--- src/rtl/rr_reg_arbiter.sv ---
// Round-robin arbiter granting N requesters one-at-a-time write access to a
// single shared WIDTH-bit register, with a registered grant and one-cycle ack.
module rr_reg_arbiter #(
    parameter int N     = 4,
    parameter int WIDTH = 8,
    parameter int OW    = $clog2(N)
) (
    input  logic                 clk,
    input  logic                 reset,
    input  logic [N-1:0]         req,
    input  logic [N*WIDTH-1:0]   wr_data,
    output logic [N-1:0]         gnt,
    output logic [N-1:0]         ack,
    output logic [WIDTH-1:0]     q,
    output logic                 q_valid,
    output logic [OW-1:0]        owner
);

    typedef enum logic [1:0] {
        IDLE  = 2'b00,
        GRANT = 2'b01,
        COOL  = 2'b10
    } state_t;

    localparam logic [OW:0] N_EXT = (OW+1)'(N);

    state_t             state;
    state_t             state_next;
    logic [OW-1:0]      ptr;
    logic [OW-1:0]      ptr_next;
    logic [OW-1:0]      sel;
    logic [OW-1:0]      sel_next;
    logic [OW-1:0]      owner_next;
    logic [N-1:0]       gnt_next;
    logic [N-1:0]       ack_next;
    logic [WIDTH-1:0]   q_next;
    logic               q_valid_next;

    logic [2*N-1:0]     req_rot_wide;
    logic [N-1:0]       req_rot;
    logic               found;
    logic [OW-1:0]      offset;
    logic [OW:0]        win_sum;
    logic [OW-1:0]      win_idx;
    logic [WIDTH-1:0]   sel_data;
    logic [N-1:0]       sel_onehot;
    logic [N-1:0]       win_onehot;

    // Rotating the doubled request vector puts requester ptr at bit 0, so the
    // lowest set bit of req_rot is the round-robin winner's distance from ptr.
    assign req_rot_wide = {req, req} >> ptr;
    assign req_rot      = req_rot_wide[N-1:0];

    always_comb begin
        found  = 1'b0;
        offset = '0;
        for (int k = N - 1; k >= 0; k--) begin
            if (req_rot[k]) begin
                found  = 1'b1;
                offset = OW'(k);
            end
        end
        win_sum = {1'b0, ptr} + {1'b0, offset};
        win_idx = (win_sum >= N_EXT) ? OW'(win_sum - N_EXT) : OW'(win_sum);
    end

    always_comb begin
        sel_data   = '0;
        sel_onehot = '0;
        win_onehot = '0;
        for (int k = 0; k < N; k++) begin
            if (sel == OW'(k)) begin
                sel_data      = wr_data[k*WIDTH +: WIDTH];
                sel_onehot[k] = 1'b1;
            end
            if (win_idx == OW'(k)) begin
                win_onehot[k] = 1'b1;
            end
        end
    end

    // Next-state and output logic; the register outputs hold unless a state
    // explicitly updates them, while gnt and ack default to low.
    always_comb begin
        state_next   = state;
        ptr_next     = ptr;
        sel_next     = sel;
        gnt_next     = '0;
        ack_next     = '0;
        q_next       = q;
        q_valid_next = q_valid;
        owner_next   = owner;

        case (state)
            IDLE: begin
                if (found) begin
                    sel_next   = win_idx;
                    gnt_next   = win_onehot;
                    state_next = GRANT;
                end
            end
            GRANT: begin
                if ((req & sel_onehot) != '0) begin
                    q_next       = sel_data;
                    q_valid_next = 1'b1;
                    owner_next   = sel;
                    ack_next     = sel_onehot;
                end
                ptr_next   = (sel == OW'(N - 1)) ? '0 : sel + OW'(1);
                state_next = COOL;
            end
            COOL: begin
                state_next = IDLE;
            end
            default: begin
                state_next = IDLE;
            end
        endcase
    end

    always_ff @(posedge clk or negedge reset) begin
        if (!reset) begin
            state   <= IDLE;
            ptr     <= '0;
            sel     <= '0;
            gnt     <= '0;
            ack     <= '0;
            q       <= '0;
            q_valid <= 1'b0;
            owner   <= '0;
        end else begin
            state   <= state_next;
            ptr     <= ptr_next;
            sel     <= sel_next;
            gnt     <= gnt_next;
            ack     <= ack_next;
            q       <= q_next;
            q_valid <= q_valid_next;
            owner   <= owner_next;
        end
    end

    assert property (@(posedge clk) disable iff (!reset)
        ((gnt & ack) == '0) && $onehot0(gnt) && $onehot0(ack));

endmodule

--- config.mk ---
export PLATFORM = ihp-sg13g2
export DESIGN_NAME = rr_reg_arbiter
export DESIGN_NICKNAME = d
export VERILOG_FILES = /design/src/rtl/rr_reg_arbiter.sv
export SDC_FILE = /design/constraint.sdc
export NUM_CORES = 1
export LEC_CHECK = 0
export ABC_AREA = 1
export BUFFER_PORTS_ARGS = -buffer_cell sg13g2_buf_2
export CORE_ASPECT_RATIO = 0.9
export CORE_MARGIN = 20
export CORE_UTILIZATION = 45
export DETAILED_ROUTE_END_ITERATION = 10
export HOLD_SLACK_MARGIN = 0.05
export PLACE_DENSITY = 0.77
export SKIP_CTS_REPAIR_TIMING = 1
export SYNTH_ARGS = -nofsm -noshare
export SYNTH_HDL_FRONTEND = slang
export SYNTH_SLANG_ARGS = --single-unit
--- constraint.sdc ---
create_clock -name clk -period 1.1 [get_ports clk]
set_input_delay 0.22 -clock clk [delete_from_list [all_inputs] [get_ports clk]]
set_output_delay 0.22 -clock clk [all_outputs]
set_load 0.005 [all_outputs]
# Word level (Yosys, flattened, before mapping)
# Index checks and enable logic that the tools add are counted.
[classes]
reduce_logical = 6
n_addsub = 3
n_mux = 28
n_lt_le_gt_ge = 1
eq_ne = 8
shifts = 1
bitwise_logic = 1
[ops]
columns = ["cell", "n"]
rows = [
  ["$mux W8", 4],
  ["$mux W4", 4],
  ["$mux W2", 7],
  ["$mux W1", 12],
  ["$eq A2 B2 Y1 const B", 4],
  ["$shr A8 B2 Y4", 1],
  ["$eq A2 B1 Y1 const B", 3],
  ["$logic_not A2 Y1", 3],
  ["$and A4 B4 Y4", 1],
  ["$pmux W2 S2", 1],
  ["$reduce_and A2 Y1", 2],
  ["$reduce_bool A4 Y1", 1],
  ["$add A2 B2 Y3", 1],
  ["$ge A3 B3 Y1 const B", 1],
  ["$add A2 B1 Y2 const B", 1],
  ["$ne A2 B2 Y1 const B", 1],
  ["$sub A2 B1 Y2 const B", 1],
]
[totals]
wordCells = 56
out_inout_bits = 19
regBits = 25

# Depth between registers and ports, before layout
# Gate-level depths: netlist of the first run.
[depth]
depth_word = 12
depth_mapped = 12
ltp_nobuf = 12

# Worst setup path after synthesis of the first run
# OpenSTA, ideal clock, no wires.
[synth_path]
path_kind = "flip-flop to flip-flop"
startpoint = "register ptr[0]"
endpoint = "register gnt[2]"
setup_time_ns = 0.122
setup_slack_ns = 0.044
path_stages_with_launch = 11
path_buffers = 0
required_ns = 0.978
arrival_time_ns = 0.934
cell_sequence = "dfrbpq_1 inv_8 nand2_2 nand3_1 nand2_2 nand2_2 nand2_2 nand2_2 xnor2_1 nand2b_1 nor2_1"
[synth_via]
elab_chain_cells = 12
[synth_rtl]
columns = ["item", "line", "rtl"]
rows = [
  ["from (decl)", "29", "logic [OW-1:0] ptr;"],
  ["from (signal assigned)", "133", "ptr <= ptr_next;"],
  ["$shr A8 B2 Y4", "51", "assign req_rot_wide = {req, req} >> ptr;"],
  ["$mux W2 (4 in series)", "58", "if (req_rot[k]) begin"],
  ["$add A2 B2 Y3", "63", "win_sum = {1'b0, ptr} + {1'b0, offset};"],
  ["$ge A3 B3 Y1 or $sub A2 B1 Y2 (tied branches)", "64", "win_idx = (win_sum >= N_EXT) ? OW'(win_sum - N_EXT) : OW'(win_sum);"],
  ["$mux W2", "64", ""],
  ["$eq A2 B2 Y1", "76", "if (win_idx == OW'(k)) begin"],
  ["$mux W1", "76", ""],
  ["$mux W4 (*)", "96", "if (found) begin"],
  ["$mux W4 (*)", "94", "case (state)"],
  ["net gnt_next[2]", "34", "logic [N-1:0] gnt_next;"],
  ["to (signal assigned)", "135", "gnt <= gnt_next;"],
  ["to (decl)", "12", "output logic [N-1:0] gnt,"],
]
# Mark *: on every way through the listed nets, which the timed path passes. The rest lies on a longest branch.
# A chain may end at the register's enable or synchronous reset.

# Final worst setup path of the first run
[layout_path]
startpoint = "register ptr[0]"
endpoint = "register gnt[0]"
[layout_via]
elab_chain_cells = 12
[layout_rtl]
columns = ["item", "line"]
rows = [
  ["$shr A8 B2 Y4", "51"],
  ["$mux W2 (4 in series)", "58"],
  ["$add A2 B2 Y3", "63"],
  ["$ge A3 B3 Y1 or $sub A2 B1 Y2 (tied branches)", "64"],
  ["$mux W2", "64"],
  ["$logic_not A2 Y1", "76"],
  ["$mux W1", "76"],
  ["$mux W4 (*)", "96"],
  ["$mux W4 (*)", "94"],
  ["net gnt_next[0]", "34"],
]
# Marks and branches as above.

==> results by group, run 1 <==
Detailed routing
  • Metal2 WL: 3.404 mm
  • WL/cell: 25.32 µm
  • Detailed Route Iter0 Violations: 60
  • TritonRoute pass-1 iters: 4
  • Final WL: 5.748 mm
  • Routed Antenna Nets: 0
  • Via count: 1286
  • DR vias/cell: 5.665
  • # DRC: 0
  • Metal4 wire length: 134 µm
  • Metal3 wire len: 2.209 mm

Min path
  • Worst hold-check path type: input pin to flop

Timing
  • Final worst-path cycle share: 1.033
  • RSZ-0062 raised after global routing: yes
  • Fmax: 0.8798 GHz
  • Minimum clock period: 1.137 ns
  • Clock skew: 0.002911 ns
  • Max transition margin: 0.9241
  • WHS: 0.2148 ns
  • Setup ws final: -0.03666 ns
  • Final Hold Fails: 0
  • Max-fanout violation count: 0
  • Worst-margin pin slew: 0.1904 ns
  • # setup viols final: 2
  • Pins Over Slew Limit: 0

Finish
  • # diodes: 0
  • Nets@finish: 264
  • Area Growth Syn to Fin: 29.13%
  • Most common cell after layout, fill and taps aside: buf_2
  • Non-filler cells, final: 227
  • Share of cells above drive strength 1: 0.4714
  • Most frequent cells in the layout: buf_2, nand2_2, dfrbpq_1

Synthesis
  • Unique masters post-synth: 22
  • Post-Syn Area per Cell: 16.43 µm²
  • Seq/Total Area, Yosys: 0.5005
  • Synth area leaders: dfrbpq_1, nand2_2, a22oi_1
  • Mapped Nets: 187
  • Synth Register Bits: 25
  • Netlist Area Pre-Place: 0.002448 mm²
  • Post-Synthesis Cells: 149
  • Yosys top cell by area: dfrbpq_1
  • Yosys warns: 1
  • Synth top area share: 0.5005

Worst setup path
  • Worst Path Buf+Inv: 2
  • Max FO, Critical Path: 7
  • Cell mode on critical path: nand2_2
  • Worst setup EP type: flop
  • Largest delay share family, worst path: simple AND/OR/NAND/NOR gates
  • Slowest CP cell: dfrbpq_1
  • Crit Path Category: flop to flop
  • Critical Path Source Type: flop
  • Critical path cell sequence: buf_8, inv_8, nand2_2, nand2_1, nand2_1, nand2_2, nor2_2, nand3_1, nand2_2, nand2_2, nand2_2, nor2b_1
  • Critical path arrival: 1.20 ns
  • Critical Path Max Stage Delay: 0.20 ns
  • Required time of the worst setup path: 1.16 ns

Die
  • Die Y: 110.0 µm
  • Die width: 117.7 µm
  • Full die area: 0.01295 mm²
  • Tap cells: 0
  • Rows: 17
  • Initial core utilization: 0.4929
  • Io pins: 57
  • Core box area: 0.004966 mm²

Placed design
  • Routability cong.: 0.5231
  • Placed cell count: 216
  • Setup WS pre-CTS: 0.008035 ns
  • IO buf count: 56
  • Hpwl dp: 4.812 mm

GRT
  • Largest net degree at the start of global routing: 9
  • GRT Total Usage: 0.06056
  • Global-route wire length before repair: 8.913 mm
  • Vias in the first global route: 1357
  • Total gr overflow: 0
  • Initial antenna violation count: 0

Run status
  • Failing checks: negative setup slack
  • Status: finished, violations left

Power and ir drop
  • Peak VDD IR: 9.465 mV
  • Pwr dens: 1254 mW/mm²
  • Lkg Pwr: 131.6 nW

Clocking
  • Worst-Skew Late Latency: 0.19 ns
  • H-tree lvl count: 2
  • CTS Buf Count: 5
  • Clock sinks: 25
  • CTS tree: built
  • Clock buffer depth: 2
  • Worst-path clk slew: 0.05 ns
  • Root buffer cell: buf_4

Run
  • Max cap viols: 0
[area by class of cell]
type	instances	area, µm²
Fill cell	279	1805
Clock inverter	3	16.33
Multi-Input combinational cell	113	1116
Sequential cell	25	1227
Clock buffer	5	72.58
Inverter	8	76.20
Timing Repair Buffer	73	653.2
[per-stage QoR]
stage	total power, mW	area (µm²)	TNS, ns	utilization
4_1_cts	3.890	3121	-0.007278	0.6284
5_1_grt	4.229	3161	-1.050	0.6365
3_5_place_dp	3.521	3032	0	0.6105
3_3_place_gp	3.458	3032	0	0.6105
2_1_floorplan	2.983	2448	0	-
6_report	3.965	3161	-0.05367	0.6365
[state kept, by name (all words and copies together), names as in the netlist]
signal and count:
ack 4, gnt 4, owner 2, ptr 2, q 8, q_valid 1
sel 2, state 2
[metal layers]
metal   track usage  vias to the layer above  part of all wire
Metal5            0                        -                 0
Metal4            0                        0             0.023
Metal3      0.08871                       24              0.38
Metal2       0.1628                      577              0.59
Metal1            -                      685                 -
[path summary, 6_finish.rpt]
path / from / to / slack (ns) / cells past startpoint
setup / recovery: ptr[0] / gnt[0] / -0.04 / 12
hold / removal: req[1] / ack[1] / 0.21 / 3
setup reg to reg: ptr[0] / gnt[0] / -0.04 / 12
hold reg to reg: q_valid / q_valid / 0.30 / 1
max in group asynchronous: reset / owner[1] / 0.59 / 2
min in group asynchronous: reset / ptr[1] / 0.28 / 1
[cell families (layout without fill, tap and decap cells)]
kind of cell              Yosys count  count (layout)  synth area share
xor gates and xnor gates            1               1          0.005932
AOI/OAI and AO/OA                  38              38            0.1644
buffers and inverters              11              89           0.04968
DFF                                25              25            0.5005
and+or+nand+nor                    74              74            0.2795
[cell usage after synthesis, drive strengths merged]
library cell,count
o21ai,6
a21oi,8
nor2,12
xnor2,1
nand2,46
a21o,8
nor3,2
dfrbpq,25
inv,8
nand2b,3
a22oi,16
buf,3
nand4,1
nand3,8
nor2b,2
[tightest hold or removal path, cell delays in order]
cell and delay [ns]:
buf_2 0.08, nand2_2 0.04, nor2_1 0.03
[power by group]
| part | switching (mW) | internal [mW] |
|---|---|---|
| sequential | 0.144 | 1.70 |
| combinational | 0.998 | 0.754 |
| clock | 0.196 | 0.176 |
(Power assumes the default switching activity.)
==> inputs of run 2 (changes only) <==
Settings changed: CORE_MARGIN 20 to default.
==> run 2 against run 1 <==
Against the previous run: wire length is 1.7% higher; core utilization is 2.4 points lower; first-iteration DRC count is 35% higher; die area is 8.6% lower; critical path depth stayed put; the run still ends with negative setup slack unresolved; worst setup slack better by 0.027 ns; non-clock buffer count is 4 higher; total power is 1.9% higher; highest routed layer unchanged; final cell count is 1.8% higher; sequential power hardly changed; critical path type unchanged; via count is 6.1% higher; sequential cell count stayed put.
==> results by group, run 2 (same netlist as run 1, synthesis figures left out) <==
Die
  • Core box area: 0.005258 mm² (was 0.004966 mm²)
  • Die width: 112.7 µm (was 117.7 µm)
  • Full die area: 0.01183 mm² (was 0.01295 mm²)
  • Rows: 18 (was 17)
  • Initial core utilization: 0.4655 (was 0.4929)
  • Tap cells: 0 (unchanged)
  • Die Y: 105.0 µm (was 110.0 µm)
  • Io pins: 57 (unchanged)

Clocking
  • Clock sinks: 25 (unchanged)
  • Root buffer cell: buf_4 (unchanged)
  • CTS Buf Count: 5 (unchanged)
  • Clock buffer depth: 2 (unchanged)
  • Worst-path clk slew: 0.05 ns (about the same)
  • Worst-Skew Late Latency: 0.19 ns (about the same)
  • H-tree lvl count: 2 (unchanged)
  • CTS tree: built (unchanged)

Timing
  • Clock skew: 0.007213 ns (was 0.002911 ns)
  • Setup TNS: -0.009493 ns (was -0.05367 ns)
  • Final worst-path cycle share: 1.009 (was 1.033)
  • Worst-margin pin slew: 0.2095 ns (was 0.1904 ns)
  • Fmax: 0.9013 GHz (was 0.8798 GHz)
  • RSZ-0062 raised after global routing: yes (unchanged)
  • Max-fanout violation count: 0 (unchanged)
  • WHS: 0.2230 ns (was 0.2148 ns)
  • Setup ws final: -0.009493 ns (was -0.03666 ns)
  • Max transition margin: 0.9164 (was 0.9241)
  • Pins Over Slew Limit: 0 (unchanged)
  • # setup viols final: 1 (was 2)
  • Final Hold Fails: 0 (unchanged)
  • Minimum clock period: 1.109 ns (was 1.137 ns)

Worst setup path
  • Critical Path Source Type: flop (unchanged)
  • Worst setup EP type: flop (unchanged)
  • Reg-to-Reg End: gnt[0] (unchanged)
  • Reg2Reg Setup Slack: -0.009 ns (was -0.04 ns)
  • Critical Path Max Stage Delay: 0.20 ns (about the same)
  • Reg-to-Reg Start: ptr[0] (unchanged)
  • Largest delay share family, worst path: simple AND/OR/NAND/NOR gates (unchanged)
  • Critical path arrival: 1.18 ns (was 1.20 ns)
  • Required time of the worst setup path: 1.17 ns (was 1.16 ns)
  • Slowest CP cell: dfrbpq_1 (unchanged)
  • Worst Path Buf+Inv: 2 (unchanged)
  • Crit Path Category: flop to flop (unchanged)
  • Max FO, Critical Path: 7 (unchanged)
  • Cell mode on critical path: nand2_2 (unchanged)
  • Critical path cell sequence: buf_8, inv_8, nand2_2, nand2_2, nand2_2, nand2_2, nor2_2, nand3_1, nand2_2, nand2_2, nand2_2, nor2b_1 (was buf_8, inv_8, nand2_2, nand2_1, nand2_1, nand2_2, nor2_2, nand3_1, nand2_2, nand2_2, nand2_2, nor2b_1)
  • Reg2reg path depth: 12 (unchanged)

Finish
  • Biggest register: q (unchanged)
  • Max FFs per register: 8 (unchanged)
  • Share of cells above drive strength 1: 0.4848 (was 0.4714)
  • Most frequent cells in the layout: buf_2, nand2_2, dfrbpq_1 (unchanged)
  • Area Growth Syn to Fin: 31.50% (was 29.13%)
  • Largest registers: q x8, ack x4, gnt x4 (unchanged)
  • Most common cell after layout, fill and taps aside: buf_2 (unchanged)
  • # diodes: 0 (unchanged)
  • Nets@finish: 268 (was 264)

Min path
  • Hold endpoint: ack[3] (was ack[1])
  • Min-delay src: req[3] (was req[1])
  • Hold Crit Depth: 3 (unchanged)
  • Worst hold-check path type: input pin to flop (unchanged)

GRT
  • GRT Total Usage: 0.06769 (was 0.06056)
  • Global-route wire length before repair: 8.762 mm (was 8.913 mm)
  • Initial antenna violation count: 0 (unchanged)
  • Largest net degree at the start of global routing: 9 (unchanged)
  • Vias in the first global route: 1356 (was 1357)
  • Total gr overflow: 0 (unchanged)

Detailed routing
  • WL/cell: 25.30 µm (was 25.32 µm)
  • TritonRoute pass-1 iters: 4 (unchanged)
  • Detailed Route Iter0 Violations: 81 (was 60)
  • Via count: 1364 (was 1286)
  • Metal3 wire len: 2.019 mm (was 2.209 mm)
  • Metal2 WL: 3.524 mm (was 3.404 mm)
  • DR vias/cell: 5.905 (was 5.665)
  • Max layer used: Metal4 (unchanged)
  • Final WL: 5.844 mm (was 5.748 mm)
  • Routed Antenna Nets: 0 (unchanged)
  • # DRC: 0 (unchanged)
  • Metal4 wire length: 301 µm (was 134 µm)

Run status
  • Status: finished, violations left (unchanged)
  • Failing checks: negative setup slack (unchanged)

Power and ir drop
  • Pwr dens: 1256 mW/mm² (was 1254 mW/mm²)
  • Lkg Pwr: 145.0 nW (was 131.6 nW)
  • Peak VDD IR: 13.77 mV (was 9.465 mV)

Run
  • Max cap viols: 0 (unchanged)

Placed design
  • Hpwl dp: 4.641 mm (was 4.812 mm)
  • IO buf count: 56 (unchanged)
  • Routability cong.: 0.4723 (was 0.5231)
run 2: per-layer routing:
layer   up-vias  track usage
Metal1      695            -
Metal2      622       0.1889
Metal3       47      0.08984
Metal4        0     0.005326
Metal5        -            0
run 2: stage by stage:
step	setup WS [ns]	instances	util	total power, mW	instance area, µm²
3_5_place_dp	0.0003132	218	0.5801	3.538	3050
5_1_grt	-0.1330	231	0.6121	4.324	3219
3_3_place_gp	0.01045	218	0.5801	3.462	3050
2_1_floorplan	0.04399	149	-	2.983	2448
4_1_cts	-0.02105	226	0.5970	3.924	3139
6_report	-0.009493	231	0.6121	4.042	3219
run 2: layout make-up:
cell class,instances,area (µm²)
clock inverter,3,16.33
fill,299,2039
sequential,25,1227
multi-input combinational,113,1141
timing repair buffer,77,687.7
inverter,8,74.39
clock buffer,5,72.58
run 2: worst max-delay path by stage:
| stage | start | cells after the start | to | slack (ns) |
|---|---|---|---|---|
| after CTS | ptr[1] | 8 | gnt[3] | -0.02 |
| after floorplan | ptr[0] | 10 | gnt[2] | 0.04 |
| final | ptr[0] | 12 | gnt[0] | -0.009 |
| after global placement | ptr[1] | 7 | sel[1] | 0.01 |
| after detailed placement | req[1] | 9 | gnt[3] | 0.0003 |
| after global routing | ptr[0] | 12 | gnt[0] | -0.13 |
run 2: where the power goes:
group | internal (mW) | switching [mW]
clock network | 0.176 | 0.198
registers | 1.70 | 0.152
logic | 0.792 | 1.03
run 2: worst min-delay path, stage by stage:
cell and delay [ns]:
buf_2 0.07, nand2_1 0.05, nor2_1 0.04
==> inputs of run 3 (changes only) <==
Settings changed: PLACE_DENSITY 0.77 to 0.74.
Clock period 1.1 ns to 1.42 ns, I/O delays scaled along.
==> run 3 against run 2 <==
Against the previous run: the run now ends clean; die area did not move; non-clock buffer count shrank 8; final cell count fell by 3.5%; first-iteration DRC count down 35%; critical path type unchanged.
==> results by group, run 3 (same netlist as run 1, synthesis figures left out) <==
GRT
  • Total gr overflow: 0 (unchanged)
  • GR Util Metal2: 0.1774 (was 0.1889)
  • Vias in the first global route: 1325 (was 1356)
  • Gr busiest metal: Metal2 (unchanged)
  • Largest net degree at the start of global routing: 9 (unchanged)
  • Routing usage on Metal3: 0.08705 (was 0.08984)
  • GRT Total Usage: 0.06370 (was 0.06769)
  • Initial antenna violation count: 0 (unchanged)
  • Global-route wire length before repair: 8.215 mm (was 8.762 mm)
  • Grt Metal4 use: 0.002048 (was 0.005326)

Worst setup path
  • Critical path arrival: 1.28 ns (was 1.18 ns)
  • Reg-to-Reg Start: ptr[0] (unchanged)
  • Required time of the worst setup path: 1.49 ns (was 1.17 ns)
  • Critical Path Source Type: flop (unchanged)
  • Critical Path Max Stage Delay: 0.34 ns (was 0.20 ns)
  • Worst setup path end: gnt[0] (unchanged)
  • Reg2reg path depth: 10 (was 12)
  • Cell mode on critical path: nand2_2 (unchanged)
  • Reg2Reg Setup Slack: 0.21 ns (was -0.009 ns)
  • Critical path cell sequence: inv_8, nand2_2, nand2_1, nand2_1, nand2_2, inv_1, nand2_2, xnor2_1, nand2b_1, nor2b_1 (was buf_8, inv_8, nand2_2, nand2_2, nand2_2, nand2_2, nor2_2, nand3_1, nand2_2, nand2_2, nand2_2, nor2b_1)
  • Critical Path Source: ptr[0] (unchanged)
  • Largest delay share family, worst path: simple AND/OR/NAND/NOR gates (unchanged)
  • Critical Path Stages: 10 (was 12)
  • Worst setup EP type: flop (unchanged)
  • Crit Path Category: flop to flop (unchanged)
  • Slowest CP cell: dfrbpq_1 (unchanged)
  • Max FO, Critical Path: 7 (unchanged)
  • Reg-to-Reg End: gnt[0] (unchanged)
  • Worst Path Buf+Inv: 2 (unchanged)

Timing
  • Setup TNS: 0 ns (was -0.009493 ns)
  • Max transition margin: 0.8973 (was 0.9164)
  • Final worst-path cycle share: 0.8552 (was 1.009)
  • # setup viols final: 0 (was 1)
  • Worst-margin pin slew: 0.2576 ns (was 0.2095 ns)
  • Setup ws final: 0.2056 ns (was -0.009493 ns)
  • RSZ-0062 raised after global routing: no (was yes)
  • Final Hold Fails: 0 (unchanged)
  • Fmax: 0.8235 GHz (was 0.9013 GHz)
  • Minimum clock period: 1.214 ns (was 1.109 ns)
  • Max-fanout violation count: 0 (unchanged)
  • Pins Over Slew Limit: 0 (unchanged)
  • WHS: 0.2779 ns (was 0.2230 ns)
  • Clock skew: 0.006527 ns (was 0.007213 ns)

Die
  • Full die area: 0.01183 mm² (unchanged)
  • Rows: 18 (unchanged)
  • Die Y: 105.0 µm (unchanged)
  • Io pins: 57 (unchanged)
  • Initial core utilization: 0.4655 (unchanged)
  • Die width: 112.7 µm (unchanged)
  • Tap cells: 0 (unchanged)
  • Core box area: 0.005258 mm² (unchanged)

Detailed routing
  • DR vias/cell: 5.628 (was 5.905)
  • TritonRoute pass-1 iters: 4 (unchanged)
  • Routed Antenna Nets: 0 (unchanged)
  • WL/cell: 23.92 µm (was 25.30 µm)
  • Final WL: 5.335 mm (was 5.844 mm)
  • Detailed Route Iter0 Violations: 53 (was 81)
  • Via count: 1255 (was 1364)
  • # DRC: 0 (unchanged)

Clocking
  • CTS tree: built (unchanged)
  • Root buffer cell: buf_4 (unchanged)
  • Clock sinks: 25 (unchanged)
  • CTS Buf Count: 5 (unchanged)
  • Worst-Skew Late Latency: 0.20 ns (was 0.19 ns)
  • Clock buffer depth: 2 (unchanged)
  • H-tree lvl count: 2 (unchanged)
  • Worst-path clk slew: 0.05 ns (about the same)

Placed design
  • Routability cong.: 0.4715 (was 0.4723)
  • IO buf count: 56 (unchanged)
  • Placed cell count: 215 (was 218)
  • Hpwl dp: 4.444 mm (was 4.641 mm)
  • Setup WS pre-CTS: 0.2231 ns (was 0.0003132 ns)

Finish
  • Largest registers: q x8, ack x4, gnt x4 (unchanged)
  • Most common cell after layout, fill and taps aside: buf_2 (unchanged)
  • Non-filler cells, final: 223 (was 231)
  • Share of cells above drive strength 1: 0.4350 (was 0.4848)
  • Max FFs per register: 8 (unchanged)
  • Biggest register: q (unchanged)
  • Nets@finish: 260 (was 268)
  • Post-layout util: 0.5880 (was 0.6121)
  • Most frequent cells in the layout: buf_2, nand2_2, dfrbpq_1 (unchanged)
  • Area Growth Syn to Fin: 26.32% (was 31.50%)
  • # diodes: 0 (unchanged)

Power and ir drop
  • Pwr dens: 954.9 mW/mm² (was 1256 mW/mm²)
  • Lkg Pwr: 149.7 nW (was 145.0 nW)
  • Peak VDD IR: 10.33 mV (was 13.77 mV)

Run status
  • Status: complete, no violations (was finished, violations left)

Min path
  • Min-delay src: req[1] (was req[3])
  • Worst hold-check path type: input pin to flop (unchanged)

Run
  • Max cap viols: 0 (unchanged)
run 3: cell count changes in the layout (fill, tap and decap cells not counted), moves of 2 or more:
cell     previous run  this run
buf_2              58        56
nand2_2            33        26
nor2_2              6         4
nor2_1              6         8
nand2_1            13        20
buf_1              17        13
run 3: through the flow:
stage / power, mW / area, µm²
global route: 3.162 / 3092
finish: 2.952 / 3092
detailed placement: 2.668 / 3003
floorplan: 2.310 / 2448
CTS: 2.968 / 3092
global placement: 2.623 / 3003
run 3: where the power goes:
part	internal, mW	switching, mW
Clock	0.136	0.153
Sequential	1.31	0.137
Combinational	0.521	0.692
run 3: layout make-up:
cell class,instances,area [µm²]
Clock buffer,5,72.58
Clock inverter,3,16.33
Fill cell,309,2166
Inverter,8,74.39
Multi-Input combinational cell,113,1101
Sequential cell,25,1225
Timing Repair Buffer,69,602.4
run 3: metal layers:
metal	part of all wire	wire length, µm	up-vias
Metal5	0	0	-
Metal4	0.030	160	0
Metal3	0.36	1906	26
Metal2	0.61	3268	552
Metal1	-	-	677
run 3: worst register-to-register path, stage by stage (launching register included):
cell and delay [ns]:
dfrbpq_1 0.34, inv_8 0.07, nand2_2 0.04, nand2_1 0.05, nand2_1 0.05, nand2_2 0.08
inv_1 0.06, nand2_2 0.06, xnor2_1 0.13, nand2b_1 0.13, nor2b_1 0.06
run 3: worst min path at each step:
stage               slack, ns        to  depth (start not counted)
finish                   0.28    ack[1]                          3
global route             0.27    ack[1]                          3
CTS                      0.27    ack[1]                          3
detailed placement       0.28  owner[1]                          2
global placement         0.27   q_valid                          1
floorplan                0.27   q_valid                          1
